$ cat config.mk
export PLATFORM = asap7
export DESIGN_NAME = timer_responder
export DESIGN_NICKNAME = d
export VERILOG_FILES = /design/src/rtl/timer_responder_pkg.sv /design/src/rtl/timer_responder_byte_merge.sv /design/src/rtl/timer_responder.sv
export SDC_FILE = /design/constraint.sdc
export NUM_CORES = 1
export LEC_CHECK = 0
export BUFFER_PORTS_ARGS = -buffer_cell BUFx2_ASAP7_75t_R
export CAP_MARGIN = 0
export CORE_MARGIN = 1.2
export CORE_UTILIZATION = 25
export CORNER = BC
export CTS_CLUSTER_SIZE = 12
export DETAILED_ROUTE_END_ITERATION = 16
export SLEW_MARGIN = 20
export SYNTH_ARGS = -nofsm -noshare
export SYNTH_HDL_FRONTEND = slang
export SYNTH_HIERARCHICAL = 1
export SYNTH_MINIMUM_KEEP_SIZE = 0
export SYNTH_SLANG_ARGS = --single-unit
$ cat constraint.sdc
# times in ps, capacitances in fF
create_clock -name clk -period 940 [get_ports clk]
set_clock_uncertainty 10 [all_clocks]
set_input_delay 282 -clock clk [delete_from_list [all_inputs] [get_ports clk]]
set_output_delay 282 -clock clk [all_outputs]
set_load 3 [all_outputs]
$ cat src/rtl/timer_responder_pkg.sv
// Shared definitions for the memory-mapped countdown timer: register offsets,
// FSM state encoding and MODE field codes.
package timer_responder_pkg;

    localparam logic [1:0] OFF_CTRL   = 2'd0;
    localparam logic [1:0] OFF_PRESET = 2'd1;
    localparam logic [1:0] OFF_COUNT  = 2'd2;

    localparam logic [1:0] MODE_ONESHOT = 2'b00;
    localparam logic [1:0] MODE_RELOAD  = 2'b01;

    typedef enum logic [1:0] {
        IDLE = 2'd0,
        LOAD = 2'd1,
        CNT  = 2'd2,
        INT  = 2'd3
    } state_e;

endpackage

$ cat src/rtl/timer_responder_byte_merge.sv
// Byte-lane merge: each output byte takes wdata when its enable is set,
// otherwise keeps the old register byte.
module byte_merge (
    input  logic [31:0] old_word,
    input  logic [31:0] wdata,
    input  logic [3:0]  byteen,
    output logic [31:0] merged
);

    for (genvar gi = 0; gi < 4; gi++) begin : g_lane
        assign merged[8*gi +: 8] = byteen[gi] ? wdata[8*gi +: 8] : old_word[8*gi +: 8];
    end

endmodule

$ cat src/rtl/timer_responder.sv
// Countdown timer responder on the CPU data bus: CTRL / PRESET / COUNT
// registers, a four-state count FSM and a maskable interrupt line.
module timer_responder
    import timer_responder_pkg::*;
#(
    parameter logic [31:0] BASE  = 32'h0000_7F00,
    parameter int          CNT_W = 32
) (
    input  logic        clk,
    input  logic        reset,
    input  logic        sel,
    input  logic [31:0] addr,
    input  logic [3:0]  byteen,
    input  logic [31:0] wdata,
    output logic [31:0] rdata,
    output logic        irq
);

    logic [3:0]       ctrl_q, ctrl_d;
    logic [CNT_W-1:0] preset_q, preset_d;
    logic [CNT_W-1:0] count_q, count_d;
    state_e           state_q, state_d;
    logic             irq_flag_q, irq_flag_d;

    logic [1:0]  off;
    logic        wr_en, ctrl_wr, preset_wr;
    logic [31:0] ctrl_merged, preset_merged;
    logic        sig_unused;

    // Word offset relative to BASE, so a BASE not aligned to 16 bytes still decodes.
    assign off       = addr[3:2] - BASE[3:2];
    assign wr_en     = sel && (byteen != 4'b0000);
    assign ctrl_wr   = wr_en && (off == OFF_CTRL);
    assign preset_wr = wr_en && (off == OFF_PRESET);

    byte_merge u_ctrl_merge (
        .old_word ({28'b0, ctrl_q}),
        .wdata    (wdata),
        .byteen   (byteen),
        .merged   (ctrl_merged)
    );

    byte_merge u_preset_merge (
        .old_word (32'(preset_q)),
        .wdata    (wdata),
        .byteen   (byteen),
        .merged   (preset_merged)
    );

    assign sig_unused = ^{addr[31:4], addr[1:0], ctrl_merged[31:4], preset_merged};

    always_comb begin
        ctrl_d     = ctrl_q;
        preset_d   = preset_q;
        count_d    = count_q;
        state_d    = state_q;
        irq_flag_d = irq_flag_q;

        case (state_q)
            IDLE: begin
                if (ctrl_q[0]) state_d = LOAD;
            end
            LOAD: begin
                count_d = preset_q;
                state_d = CNT;
            end
            CNT: begin
                if (!ctrl_q[0]) begin
                    state_d = IDLE;
                end else if (count_q > CNT_W'(1)) begin
                    count_d = count_q - CNT_W'(1);
                end else begin
                    count_d    = '0;
                    irq_flag_d = 1'b1;
                    state_d    = INT;
                end
            end
            INT: begin
                state_d = IDLE;
                if (ctrl_q[2:1] == MODE_RELOAD) irq_flag_d = 1'b0;
                else                            ctrl_d[0]  = 1'b0;
            end
            default: state_d = IDLE;
        endcase

        // Bus writes override the FSM's own CTRL update and always clear the flag.
        if (ctrl_wr) begin
            ctrl_d     = ctrl_merged[3:0];
            irq_flag_d = 1'b0;
        end
        if (preset_wr) preset_d = preset_merged[CNT_W-1:0];
    end

    always_ff @(posedge clk or negedge reset) begin
        if (!reset) begin
            ctrl_q     <= '0;
            preset_q   <= '0;
            count_q    <= '0;
            state_q    <= IDLE;
            irq_flag_q <= 1'b0;
        end else begin
            ctrl_q     <= ctrl_d;
            preset_q   <= preset_d;
            count_q    <= count_d;
            state_q    <= state_d;
            irq_flag_q <= irq_flag_d;
        end
    end

    always_comb begin
        rdata = '0;
        if (sel) begin
            case (off)
                OFF_CTRL:   rdata = {28'b0, ctrl_q};
                OFF_PRESET: rdata = 32'(preset_q);
                OFF_COUNT:  rdata = 32'(count_q);
                default:    rdata = '0;
            endcase
        end
    end

    assign irq = ctrl_q[3] & irq_flag_q;

endmodule

$ cat asap7_excerpts/config.mk
# Excerpt of asap7/config.mk
# A value set with ?= is a default, which the design's own settings replace.
export DONT_USE_CELLS          = *x1p*_ASAP7* *xp*_ASAP7*
export DONT_USE_CELLS          += SDF* ICG*
export PLACE_DENSITY ?= 0.60
export MIN_ROUTING_LAYER       ?= M2
export MIN_CLK_ROUTING_LAYER   ?= M4
export MAX_ROUTING_LAYER       ?= M7
$ cat asap7_excerpts/tech.lef
# Excerpt of asap7/lef/asap7_tech_1x_201209.lef
LAYER M1
  TYPE ROUTING ;
  DIRECTION VERTICAL ;
  PITCH 0.036 ;
  WIDTH 0.018 ;
END M1
LAYER M2
  TYPE ROUTING ;
  DIRECTION HORIZONTAL ;
  WIDTH 0.018 ;
  PITCH 0.045 0.036 ;
END M2
LAYER M3
  TYPE ROUTING ;
  DIRECTION VERTICAL ;
  PITCH 0.036 ;
  WIDTH 0.018 ;
END M3
LAYER M4
  TYPE ROUTING ;
  DIRECTION HORIZONTAL ;
  PITCH 0.048 ;
  WIDTH 0.024 ;
END M4
LAYER M5
  TYPE ROUTING ;
  DIRECTION VERTICAL ;
  PITCH 0.048 ;
  WIDTH 0.024 ;
END M5
LAYER M6
  TYPE ROUTING ;
  DIRECTION HORIZONTAL ;
  PITCH 0.064 ;
  WIDTH 0.032 ;
END M6
LAYER M7
  TYPE ROUTING ;
  DIRECTION VERTICAL ;
  PITCH 0.064 ;
  WIDTH 0.032 ;
  TYPE ROUTING ;
  DIRECTION VERTICAL ;
END M7
# Excerpt of asap7/lef/asap7sc7p5t_28_R_1x_220121a.lef
SITE asap7sc7p5t
  CLASS CORE ;
  SIZE 0.054 BY 0.270 ;
END asap7sc7p5t
$ cat asap7_excerpts/setRC.tcl
# Excerpt of asap7/setRC.tcl
# kohm/um and fF/um, for estimates until the routed wires are extracted.
set_layer_rc -layer M2 -resistance 4.62311E-02 -capacitance 1.84542E-01
set_layer_rc -layer M3 -resistance 3.63251E-02 -capacitance 1.53955E-01
set_layer_rc -layer M4 -resistance 2.03083E-02 -capacitance 1.89434E-01
set_layer_rc -layer M5 -resistance 1.93005E-02 -capacitance 1.71593E-01
set_layer_rc -layer M6 -resistance 1.18619E-02 -capacitance 1.76146E-01
set_layer_rc -layer M7 -resistance 1.25311E-02 -capacitance 1.47030E-01
set_wire_rc -signal -resistance 3.23151E-02 -capacitance 1.73323E-01
set_wire_rc -clock -resistance 5.13971E-02 -capacitance 1.44549E-01
$ cat asap7_excerpts/cells.lib
/* An excerpt, not the whole library; the values are those that the flow read. It holds, for a
   selection of cell families, the type with the most total area after synthesis (run 1). Some cells
   of the worst setup path after synthesis (run 1) are included. Delay tables are given for some
   arcs of that path. Of an arc's conditions, only those that set its delay on the path are kept.
   All files have the units and conditions of the first. Everything else is left out. */
/* asap7/lib/NLDM/asap7sc7p5t_AO_RVT_FF_nldm_211120.lib.gz */
library (asap7sc7p5t_AO_RVT_FF_nldm_211120) {
  delay_model : table_lookup;
  capacitive_load_unit (1,ff);
  leakage_power_unit : "1pW";
  time_unit : "1ps";
  voltage_unit : "1V";
  nom_temperature : 0;
  nom_voltage : 0.77;
  operating_conditions (PVT_0P77V_0C) {
    process : 1;
    temperature : 0;
    voltage : 0.77;
  }
  cell (AO21x2_ASAP7_75t_R) {
    area : 0.10206;
    leakage_power () {
      value : 117.924;
    }
    pin (Y) {
      direction : output;
      function : "(A1 * A2) + (B)";
    }
    pin (A1) {
      direction : input;
      capacitance : 0.619635;
    }
    pin (A2) {
      direction : input;
      capacitance : 0.635558;
    }
    pin (B) {
      direction : input;
      capacitance : 0.635811;
    }
  }
}
/* asap7/lib/NLDM/asap7sc7p5t_INVBUF_RVT_FF_nldm_220122.lib.gz */
library (asap7sc7p5t_INVBUF_RVT_FF_nldm_211120) {
  lu_table_template (delay_template_7x7_x1) {
    variable_1 : input_net_transition;
    variable_2 : total_output_net_capacitance;
  }
  cell (BUFx2_ASAP7_75t_R) {
    area : 0.0729;
    pin (Y) {
      direction : output;
      function : "A";
      timing () {
        related_pin : "A";
        timing_sense : positive_unate;
        timing_type : combinational;
        cell_fall (delay_template_7x7_x1) {
          index_1 ("5, 10, 20, 40, 80, 160, 320");
          index_2 ("1.44, 2.88, 5.76, 11.52, 23.04, 46.08, 92.16");
          values ( \
            "13.3951, 15.6055, 19.421, 26.363, 39.8217, 66.6058, 120.096", \
            "15.033, 17.2451, 21.0313, 27.9712, 41.4448, 68.2199, 121.71", \
            "18.1586, 20.3794, 24.1683, 31.066, 44.5322, 71.325, 124.821", \
            "22.9131, 25.2633, 29.1814, 36.1697, 49.6531, 76.4239, 129.922", \
            "29.5341, 32.0679, 36.0939, 43.2757, 56.7233, 83.4518, 136.725", \
            "38.7051, 41.5085, 45.8997, 53.2235, 66.7106, 93.3994, 146.873", \
            "51.8613, 55.0698, 59.9474, 67.7138, 81.4166, 108.192, 161.789" \
          );
        }
      }
    }
    pin (A) {
      direction : input;
      capacitance : 0.577042;
    }
  }
}
/* asap7/lib/NLDM/asap7sc7p5t_OA_RVT_FF_nldm_211120.lib.gz */
library (asap7sc7p5t_OA_RVT_FF_nldm_211120) {
  lu_table_template (delay_template_7x7_x1) {
    variable_1 : input_net_transition;
    variable_2 : total_output_net_capacitance;
  }
  cell (OAI22x1_ASAP7_75t_R) {
    area : 0.1458;
    leakage_power () {
      value : 120.078;
    }
    pin (Y) {
      direction : output;
      function : "(!A1 * !A2) + (!B1 * !B2)";
      timing () {
        related_pin : "B1";
        timing_sense : negative_unate;
        timing_type : combinational;
        when : "(A1 * !A2 * !B2)";
        cell_fall (delay_template_7x7_x1) {
          index_1 ("5, 10, 20, 40, 80, 160, 320");
          index_2 ("0.72, 1.44, 2.88, 5.76, 11.52, 23.04, 46.08");
          values ( \
            "7.47174, 8.94624, 11.8601, 17.6394, 29.1255, 52.0381, 97.8716", \
            "8.48095, 9.97192, 12.9081, 18.6677, 30.1556, 53.1165, 98.9349", \
            "10.0124, 11.6986, 14.8424, 20.7056, 32.1841, 55.15, 100.997", \
            "12.1922, 14.174, 17.8559, 24.3908, 36.2996, 59.2779, 104.903", \
            "14.8489, 17.4748, 21.9549, 29.8162, 43.4295, 67.378, 113.186", \
            "17.8819, 21.2531, 27.2686, 37.2791, 53.8069, 81.3138, 129.277", \
            "20.5839, 25.2241, 33.0636, 46.0633, 67.5575, 101.316, 156.404" \
          );
        }
      }
    }
    pin (A1) {
      direction : input;
      capacitance : 1.19764;
    }
    pin (A2) {
      direction : input;
      capacitance : 1.33519;
    }
    pin (B1) {
      direction : input;
      capacitance : 1.10439;
    }
    pin (B2) {
      direction : input;
      capacitance : 1.24926;
    }
  }
}
/* asap7/lib/NLDM/asap7sc7p5t_SIMPLE_RVT_FF_nldm_211120.lib.gz */
library (asap7sc7p5t_SIMPLE_RVT_FF_nldm_250407) {
  lu_table_template (delay_template_7x7) {
    variable_1 : input_net_transition;
    variable_2 : total_output_net_capacitance;
  }
  cell (AND2x2_ASAP7_75t_R) {
    area : 0.08748;
    cell_leakage_power : 91.3895;
    leakage_power () {
      value : 91.3895;
    }
    pin (Y) {
      direction : output;
      function : "(A * B)";
    }
    pin (A) {
      direction : input;
      capacitance : 0.565527;
    }
    pin (B) {
      direction : input;
      capacitance : 0.577011;
    }
  }
  cell (NAND2x1_ASAP7_75t_R) {
    area : 0.08748;
    pin (Y) {
      direction : output;
      function : "(!A) + (!B)";
      timing () {
        related_pin : "B";
        timing_sense : negative_unate;
        timing_type : combinational;
        cell_rise (delay_template_7x7) {
          index_1 ("5, 10, 20, 40, 80, 160, 320");
          index_2 ("0.72, 1.44, 2.88, 5.76, 11.52, 23.04, 46.08");
          values ( \
            "6.22961, 8.31209, 12.2772, 19.9626, 35.14, 65.3641, 125.764", \
            "7.80387, 9.91639, 13.8902, 21.6295, 36.8554, 67.1283, 127.512", \
            "10.0462, 12.84, 17.2648, 25.0184, 40.2995, 70.6058, 131.058", \
            "13.3297, 16.99, 22.7989, 31.8865, 47.2529, 77.6117, 138.115", \
            "18.2496, 23.0692, 30.6842, 42.7136, 61.0688, 91.7357, 152.261", \
            "25.8527, 32.0535, 42.1948, 58.0262, 82.2779, 119.461, 180.477", \
            "38.1517, 46.3585, 59.5284, 80.5217, 112.785, 161.697, 236.168" \
          );
        }
      }
    }
    pin (A) {
      direction : input;
      capacitance : 1.07898;
    }
    pin (B) {
      direction : input;
      capacitance : 1.08055;
    }
  }
  cell (NOR2x1_ASAP7_75t_R) {
    area : 0.08748;
    cell_leakage_power : 45.8729;
    leakage_power () {
      value : 45.8729;
    }
    pin (Y) {
      direction : output;
      function : "(!A * !B)";
    }
    pin (A) {
      direction : input;
      capacitance : 1.08944;
    }
    pin (B) {
      direction : input;
      capacitance : 1.10419;
    }
  }
}
/* asap7/lib/NLDM/asap7sc7p5t_SEQ_RVT_FF_nldm_220123.lib */
library (asap7sc7p5t_SEQ_RVT_FF_nldm_220123) {
  cell (DFFASRHQNx1_ASAP7_75t_R) {
    area : 0.37908;
    leakage_power () {
      value : 190.671;
    }
    pin (QN) {
      direction : output;
      function : "IQN";
    }
    pin (CLK) {
      direction : input;
      capacitance : 0.503152;
    }
    pin (D) {
      direction : input;
      capacitance : 0.623429;
    }
    pin (RESETN) {
      direction : input;
      capacitance : 0.802909;
    }
    pin (SETN) {
      direction : input;
      capacitance : 1.16446;
    }
    ff (IQN,IQNN) {
      clear : "!SETN";
      clocked_on : "CLK";
      next_state : "!D";
      preset : "!RESETN";
    }
  }
}
Cells and area after synthesis (run 1), for the excerpt's cell types
Cells by type: DFFASRHQNx1 (count 71, total area 26.915 um^2); AND2x2 (count 108, total area 9.448 um^2); AO21x2 (count 65, total area 6.634 um^2); OAI22x1 (count 43, total area 6.269 um^2); NOR2x1 (count 37, total area 3.237 um^2); BUFx2 (count 24, total area 1.750 um^2); NAND2x1 (count 10, total area 0.875 um^2); other types (35) (count 263, total area 25.107 um^2); total (count 621, total area 80.234 um^2).

Worst setup path after synthesis (run 1), arc by arc
No wires, ideal clock.

Kind: input -> output. Arrival at the input port: 282.0 ps.

Arcs: BUFx2 (arc A->Y, transitions fall->fall, input transition 0.0 ps, fanout 10, load capacitance 8.29 fF, cell delay 20.9 ps, arrival at the output 302.9 ps); NAND2x1 (arc B->Y, transitions fall->rise, input transition 23.4 ps, fanout 10, load capacitance 9.98 fF, cell delay 37.4 ps, arrival at the output 340.2 ps); BUFx2 (arc A->Y, transitions rise->rise, input transition 64.9 ps, fanout 10, load capacitance 11.03 fF, cell delay 37.5 ps, arrival at the output 377.8 ps); OAI22x1 (arc B1->Y, transitions rise->fall, input transition 36.4 ps, fanout 1, load capacitance 0.58 fF, cell delay 11.4 ps, arrival at the output 389.2 ps); AND2x2 (arc B->Y, transitions fall->fall, input transition 16.2 ps, fanout 1, load capacitance 3.00 fF, cell delay 19.9 ps, arrival at the output 409.1 ps).

Data arrival time: 409.1 ps. Data required time: 648.0 ps. Setup slack: 238.9 ps.

==> metrics, run 1 <==
outcome=completed; Arrival @ worst endpoint=490 ps; crit path launch type=primary input; CTS resizes=0; vias per std cell=7.07; drt total wl=1870 um; CTS Buffer Depth=2; syn avg cell area=0.133 sq um; DR WL/cell=2.30 um; WHS Endpoint=count_q[9]; die height=19.7 um; row count=63; wl on M2=751 um; Hold Fails Final Rpt=0; CP endpoint kind=primary output; M4 WL=133 um; Max IR drop VDD=1720 uV; gr ovfl total=0; num ports=104; Num CTS Buffers=9; first-pass GRT wire length=2860 um; count of input and output buffers=73; Initial Utilization=0.255; warnings from Yosys=34; Slew Limit Fails=0; Cell Area, Synth=74.8 sq um; H-Tree Depth=3; Util after Layout=0.294; Ant. Diodes=0; Reg2Reg Depth=6; Top Layer Used=M5; Worst Path Max Fanout=22; relative slew slack=0.242; clk slew on worst S/H paths=19 ps; Final HPWL DP=1330 um; Leak=40.9 nW; vias in the first global route=5252; most common cell after layout, fill and taps aside=AND2x2; Mapped Cells=562; pwr dens=6940 mW/mm^2; origin of the critical flop-to-flop path=state_q[1]; hold-critical path depth=1; DR pass1 iterations=4; clock sinks=71; Worst Hold Launch=count_q[9]; final setup vio count=0; GRT Total Usage=0.0585; Detailed Route Iter0 Violations=160; R2R Path End=count_q[12]; cts hold-fix bufs=0; GP Congestion=0.546; Worst-Margin Slew=243 ps; CP required=648 ps; placeable core area=293 sq um; layout net count=752; Crit Path Class=in2out; largest net degree at the start of global routing=65; Die ar.=388 sq um; max cap viols=0; M3 WL=910 um; most frequent cells in the layout=AND2x2, BUFx2, DFFASRHQNx1, TIEHIx1, INVx1; Root Buffer=BUFx4; Setup TNS=0 ps; DRC Markers=0; Peak Freq=1280 MHz; part of the cycle the worst path needs=0.831; Die W=19.7 um; Clock Latency Late Sink=49 ps; Post-CTS Setup Inserts=0; vias post-DR=5741; final hold slack=36.6 ps; R2R setup slack=505 ps; Hold Crit Class=reg2reg; CTS tree=built; share of post-route cells with drive strength above 1=0.376; Tmin final=782 ps; Total Power=0.597 mW; RSZ-0062 raised after global routing=no; Area Overhead vs Synth=15.1%; Post-DRT Antenna Nets=0
==> registers in the layout, summed over array words and instances (netlist names) <==
register and flops:
irq_flag_q 1, ctrl_q 4, count_q 32, state_q 2, preset_q 32
==> how the worst max path moves through the flow <==
stage,startpoint,end,slack [ps],cells after the start
global placement,addr[2],rdata[16],162,7
finish,addr[2],rdata[27],158,7
floorplan,addr[2],rdata[19],239,5
detailed placement,addr[2],rdata[22],163,7
CTS,addr[2],rdata[31],163,7
global route,addr[2],rdata[27],148,7
==> through the flow <==
step / cell area [sq um] / worst slack (ps) / instances
after floorplan: 77.8 / 239 / 631
after global placement: 84.0 / 162 / 796
after detailed placement: 84.0 / 163 / 796
after CTS: 86.0 / 163 / 812
after global routing: 86.0 / 148 / 812
final: 86.0 / 158 / 812
==> area by class of cell <==
cell class | count | area [sq um]
multi-input combinational | 388 | 41.8
sequential | 71 | 26.9
tap | 126 | 3.67
fill | 1443 | 207
clock buffer | 13 | 1.74
inverter | 64 | 2.92
tie | 71 | 3.11
timing repair buffer | 76 | 5.58
clock inverter | 3 | 0.262
==> critical path, stage by stage <==
cell,delay (ps)
BUFx2,23
INVx1,16
NAND2x1,47
BUFx3,51
OAI22x1,16
AND2x2,18
BUFx2,17
==> layer usage <==
layer | global-route usage | vias up
M1 | - | 2158
M2 | 0.133 | 3231
M3 | 0.117 | 294
M4 | 0.0143 | 58
M5 | 0.0204 | 0
M6 | 0 | 0
M7 | 0 | -
==> power by group <==
group	switching (mW)	total (mW)	internal, mW	leakage [nW]
clock network	0.0447	0.0933	0.0486	1.64
registers	0.0665	0.220	0.153	7.97
logic	0.146	0.284	0.137	31.3
total	0.258	0.597	0.339	40.9
No activity file was read; power rests on OpenSTA's default activity.
==> inputs of run 2 (changes only) <==
- clock period: 940 -> 651 ps (I/O delays scaled with it)
==> metrics, run 2 (synthesized netlist as in run 1, its figures left out) <==
hold-critical path depth=1; pwr dens=9760 mW/mm^2; num ports=104; Max IR drop VDD=2680 uV; Global Route M2 Usage=0.133; H-Tree Depth=3; CTS resizes=0; GP Congestion=0.541; CP endpoint kind=primary output; area of the multi-input gates=41.8 sq um; die height=19.7 um; GRT Total Usage=0.0581; Inst Count DP=798; Detailed Route Iter0 Violations=118; placeable core area=293 sq um; wl on M2=736 um; placed instance area=84.2 sq um; M4 WL=131 um; most frequent cells in the layout=AND2x2, BUFx2, DFFASRHQNx1, TIEHIx1, INVx1; final hold slack=36.8 ps; Worst Hold Launch=count_q[15]; gr ovfl total=0; crit path launch type=primary input; R2R setup slack=245 ps; M3 Usage GRT=0.114; count of input and output buffers=73; Area Overhead vs Synth=14.9%; Most Crowded Layer GR=M2; Reg area=26.9 sq um; Final HPWL DP=1320 um; layout net count=754; DR WL/cell=2.28 um; Initial Utilization=0.255; first-pass GRT wire length=2850 um; Post-Layout Cell Count=814; most common cell after layout, fill and taps aside=AND2x2; clock sinks=71; vias post-DR=5689; cts hold-fix bufs=0; Clock Latency Late Sink=48 ps; Die ar.=388 sq um; Root Buffer=BUFx4; drt total wl=1850 um; origin of the critical flop-to-flop path=state_q[1]; DR pass1 iterations=4; Leak=40.8 nW; WHS Endpoint=count_q[15]; CP required=446 ps; clk slew on worst S/H paths=18 ps; relative slew slack=0.261; final instance area=85.9 sq um; Largest regs=count_q: 32 flops, preset_q: 32 flops, ctrl_q: 4 flops; DRC Markers=0; Tmin final=571 ps; Reg2Reg Depth=7; share of post-route cells with drive strength above 1=0.378; final setup vio count=0; Peak Freq=1750 MHz; vias in the first global route=5242; largest net degree at the start of global routing=65; Num CTS Buffers=9; Crit Path Class=in2out; Die W=19.7 um; part of the cycle the worst path needs=0.877; Slew Limit Fails=0; Ant. Diodes=0; Util after Layout=0.293; Arrival @ worst endpoint=365 ps; row count=63; Hold Crit Class=reg2reg; outcome=completed; layout filler cell count=1435; Post-DRT Antenna Nets=0; RSZ-0062 raised after global routing=no; Worst Path Max Fanout=31; CTS tree=built; M3 WL=895 um; Setup TNS=0 ps; max cap viols=0; Worst-Margin Slew=237 ps; CTS Buffer Depth=2; Hold Fails Final Rpt=0; Post-CTS Setup Inserts=0; R2R Path End=count_q[23]; GR Util M4=0.0140; vias per std cell=6.99
-- run 2: changes by cell type in the layout (fill, tap and decap cells not counted) --
| cell | change |
|---|---|
| BUFx12 | -1 |
| BUFx8 | -1 |
| INVx3 | +1 |
| BUFx2 | +1 |
| BUFx3 | +2 |
-- run 2: per-stage QoR --
step / total power, mW / setup slack, ps
detailed placement: 0.721 / 85.5
global placement: 0.718 / 84.8
finish: 0.838 / 80.3
global route: 0.868 / 72.1
CTS: 0.839 / 83.8
floorplan: 0.674 / 123
-- run 2: worst max path at each step --
stage	startpoint	to	slack [ps]
3_3_place_gp	addr[2]	rdata[16]	85
4_1_cts	addr[2]	rdata[16]	84
5_1_grt	addr[2]	rdata[16]	72
2_1_floorplan	addr[2]	rdata[19]	123
6_report	addr[2]	rdata[16]	80
3_5_place_dp	addr[2]	rdata[19]	85
-- run 2: where the power goes --
part	switching [mW]	internal, mW	total [mW]
Combinational	0.212	0.189	0.401
Sequential	0.0959	0.221	0.317
Clock	0.0640	0.0558	0.120
Total	0.372	0.467	0.838
-- run 2: worst max-delay path, cell delays in order --
cell and delay (ps):
BUFx2 23, INVx1 16, NAND2x1 10, BUFx3 49, OAI22x1 18, AND2x2 19, BUFx2 17
-- run 2: area by class of cell --
type | instances | area share
well taps | 126 | 0.0428
multi-input cells | 388 | 0.487
repair buffers | 78 | 0.0670
inverters | 64 | 0.0339
clock buffers | 12 | 0.0163
tie cells | 71 | 0.0361
clock inverters | 4 | 0.00390
flip-flops and latches | 71 | 0.313
-- run 2: routing by layer --
layer	share of wire	up-vias
M7	0	-
M6	0	0
M5	0.049	0
M4	0.071	53
M3	0.48	285
M2	0.40	3189
M1	-	2162
==> inputs of run 3 (changes only) <==
- SKIP_CTS_REPAIR_TIMING: default -> 1
- clock period: 651 -> 650 ps (I/O delays scaled with it)
==> metrics, run 3 (synthesized netlist as in run 1, its figures left out) <==
outcome=completed; CP endpoint kind=primary output; Setup TNS=0 ps; largest net degree at the start of global routing=65; Leak=40.5 nW; Root Buffer=BUFx4; Reg power frac=0.384; count of input and output buffers=73; layout filler cell count=1421; Reg2Reg Depth=7; origin of the critical flop-to-flop path=state_q[1]; Post-Layout Cell Count=814; clock sinks=71; slack of the critical path=82.4 ps; Critical path origin=addr[2]; crit path launch type=primary input; most frequent cells in the layout=AND2x2, BUFx2, DFFASRHQNx1, TIEHIx1, INVx1; Top Family by Delay on Critical Path=buffers and inverters; Num CTS Buffers=9; combinational power share=0.486; CP required=445 ps; max incr delay on CP=49 ps; M3 Usage GRT=0.113; buffers and inverters on the worst path=4; Inst Count DP=798; CP dominant cell by count=BUFx2; Worst-Margin Slew=224 ps; vias in the first global route=5227; placed instance area=84.2 sq um; Hold Crit Class=reg2reg; Final HPWL DP=1310 um; Worst Path Max Fanout=31; Arrival @ worst endpoint=363 ps; Initial Utilization=0.255; Switch Pwr=0.376 mW; clock network fraction of design power=0.130; Most Crowded Layer GR=M2; DR WL/cell=2.28 um; Slowest-stage cell, CP=BUFx3; CTS tree=built; Clock Latency Late Sink=49 ps; R2R setup slack=243 ps; die height=19.7 um; layout net count=754; GR Util M4=0.0132; drt total wl=1850 um; gr ovfl total=0; num ports=104; max cap viols=0; Die ar.=388 sq um; Util after Layout=0.292; Detailed Route Iter0 Violations=131; H-Tree Depth=3; vias post-DR=5716; GP Congestion=0.543; DR pass1 iterations=4; relative slew slack=0.301; Ant. Diodes=0; final setup vio count=0; Area Overhead vs Synth=14.6%; Hold Fails Final Rpt=0; Max IR drop VDD=2680 uV; Crit Path Class=in2out; share of post-route cells with drive strength above 1=0.378; Die W=19.7 um; CTS Buffer Depth=2; Stages on worst setup path=7; most common cell after layout, fill and taps aside=AND2x2; part of the cycle the worst path needs=0.873; Slew Limit Fails=0; Peak Freq=1760 MHz; Largest regs=count_q: 32 flops, preset_q: 32 flops, ctrl_q: 4 flops; final instance area=85.7 sq um; CP Capture Point=rdata[19]; placeable core area=293 sq um; Setup WS pre-CTS=85.0 ps; first-pass GRT wire length=2860 um; vias per std cell=7.02; Post-DRT Antenna Nets=0; Int Power=0.451 mW; Tmin final=568 ps; RSZ-0062 raised after global routing=no; DRC Markers=0; pwr dens=9650 mW/mm^2; GRT Total Usage=0.0581; Global Route M2 Usage=0.136; row count=63; R2R Path End=count_q[24]; clk slew on worst S/H paths=20 ps; sw frac=0.454; worst path cell trace=BUFx2 > INVx1 > NAND2x1 > BUFx3 > OAI22x1 > AND2x2 > BUFx2
## run 3: cell count changes in the layout (fill, tap and decap cells not counted)
cell	change
INVx4	+2
BUFx12	-1
BUFx8	-1
BUFx2	-1
INVx3	+1
## run 3: worst min-delay path by stage
stage	from	endpoint	slack, ps	cells after the start
2_1_floorplan	count_q[9]	count_q[9]	33	1
3_3_place_gp	count_q[9]	count_q[9]	36	1
3_5_place_dp	count_q[9]	count_q[9]	36	1
4_1_cts	count_q[9]	count_q[9]	36	1
5_1_grt	count_q[15]	count_q[15]	38	1
6_report	count_q[15]	count_q[15]	36	1
## run 3: power by group through the flow
stage | Clock, mW | Combinational, mW | Sequential [mW]
after global routing | 0.113 | 0.420 | 0.322
after global placement | 0 | 0.399 | 0.320
after floorplan | 0 | 0.380 | 0.296
final | 0.108 | 0.402 | 0.317
after CTS | 0.108 | 0.402 | 0.317
after detailed placement | 0 | 0.402 | 0.321
## run 3: final cells by class
class	instances	area, sq um	area share
Clock buffer	9	0.919	0.0107
Inverter	64	2.92	0.0340
Tap cell	126	3.67	0.0429
Tie cell	71	3.11	0.0362
Timing Repair Buffer	78	5.76	0.0672
Clock inverter	7	0.583	0.00681
Multi-Input combinational cell	388	41.8	0.488
Sequential cell	71	26.9	0.314
## run 3: metrics by stage
step                      hold WS [ps]  power [mW]
after floorplan                   32.9       0.675
after global placement            36.1       0.719
after detailed placement          36.5       0.723
after CTS                         36.5       0.827
after global routing              37.5       0.855
final                             36.3       0.827
## run 3: routing by layer
layer | vias up | wire [um]
M1 | 2162 | -
M6 | 0 | 0
M4 | 50 | 122
M5 | 0 | 83
M3 | 264 | 890
M2 | 3240 | 755
M7 | - | 0
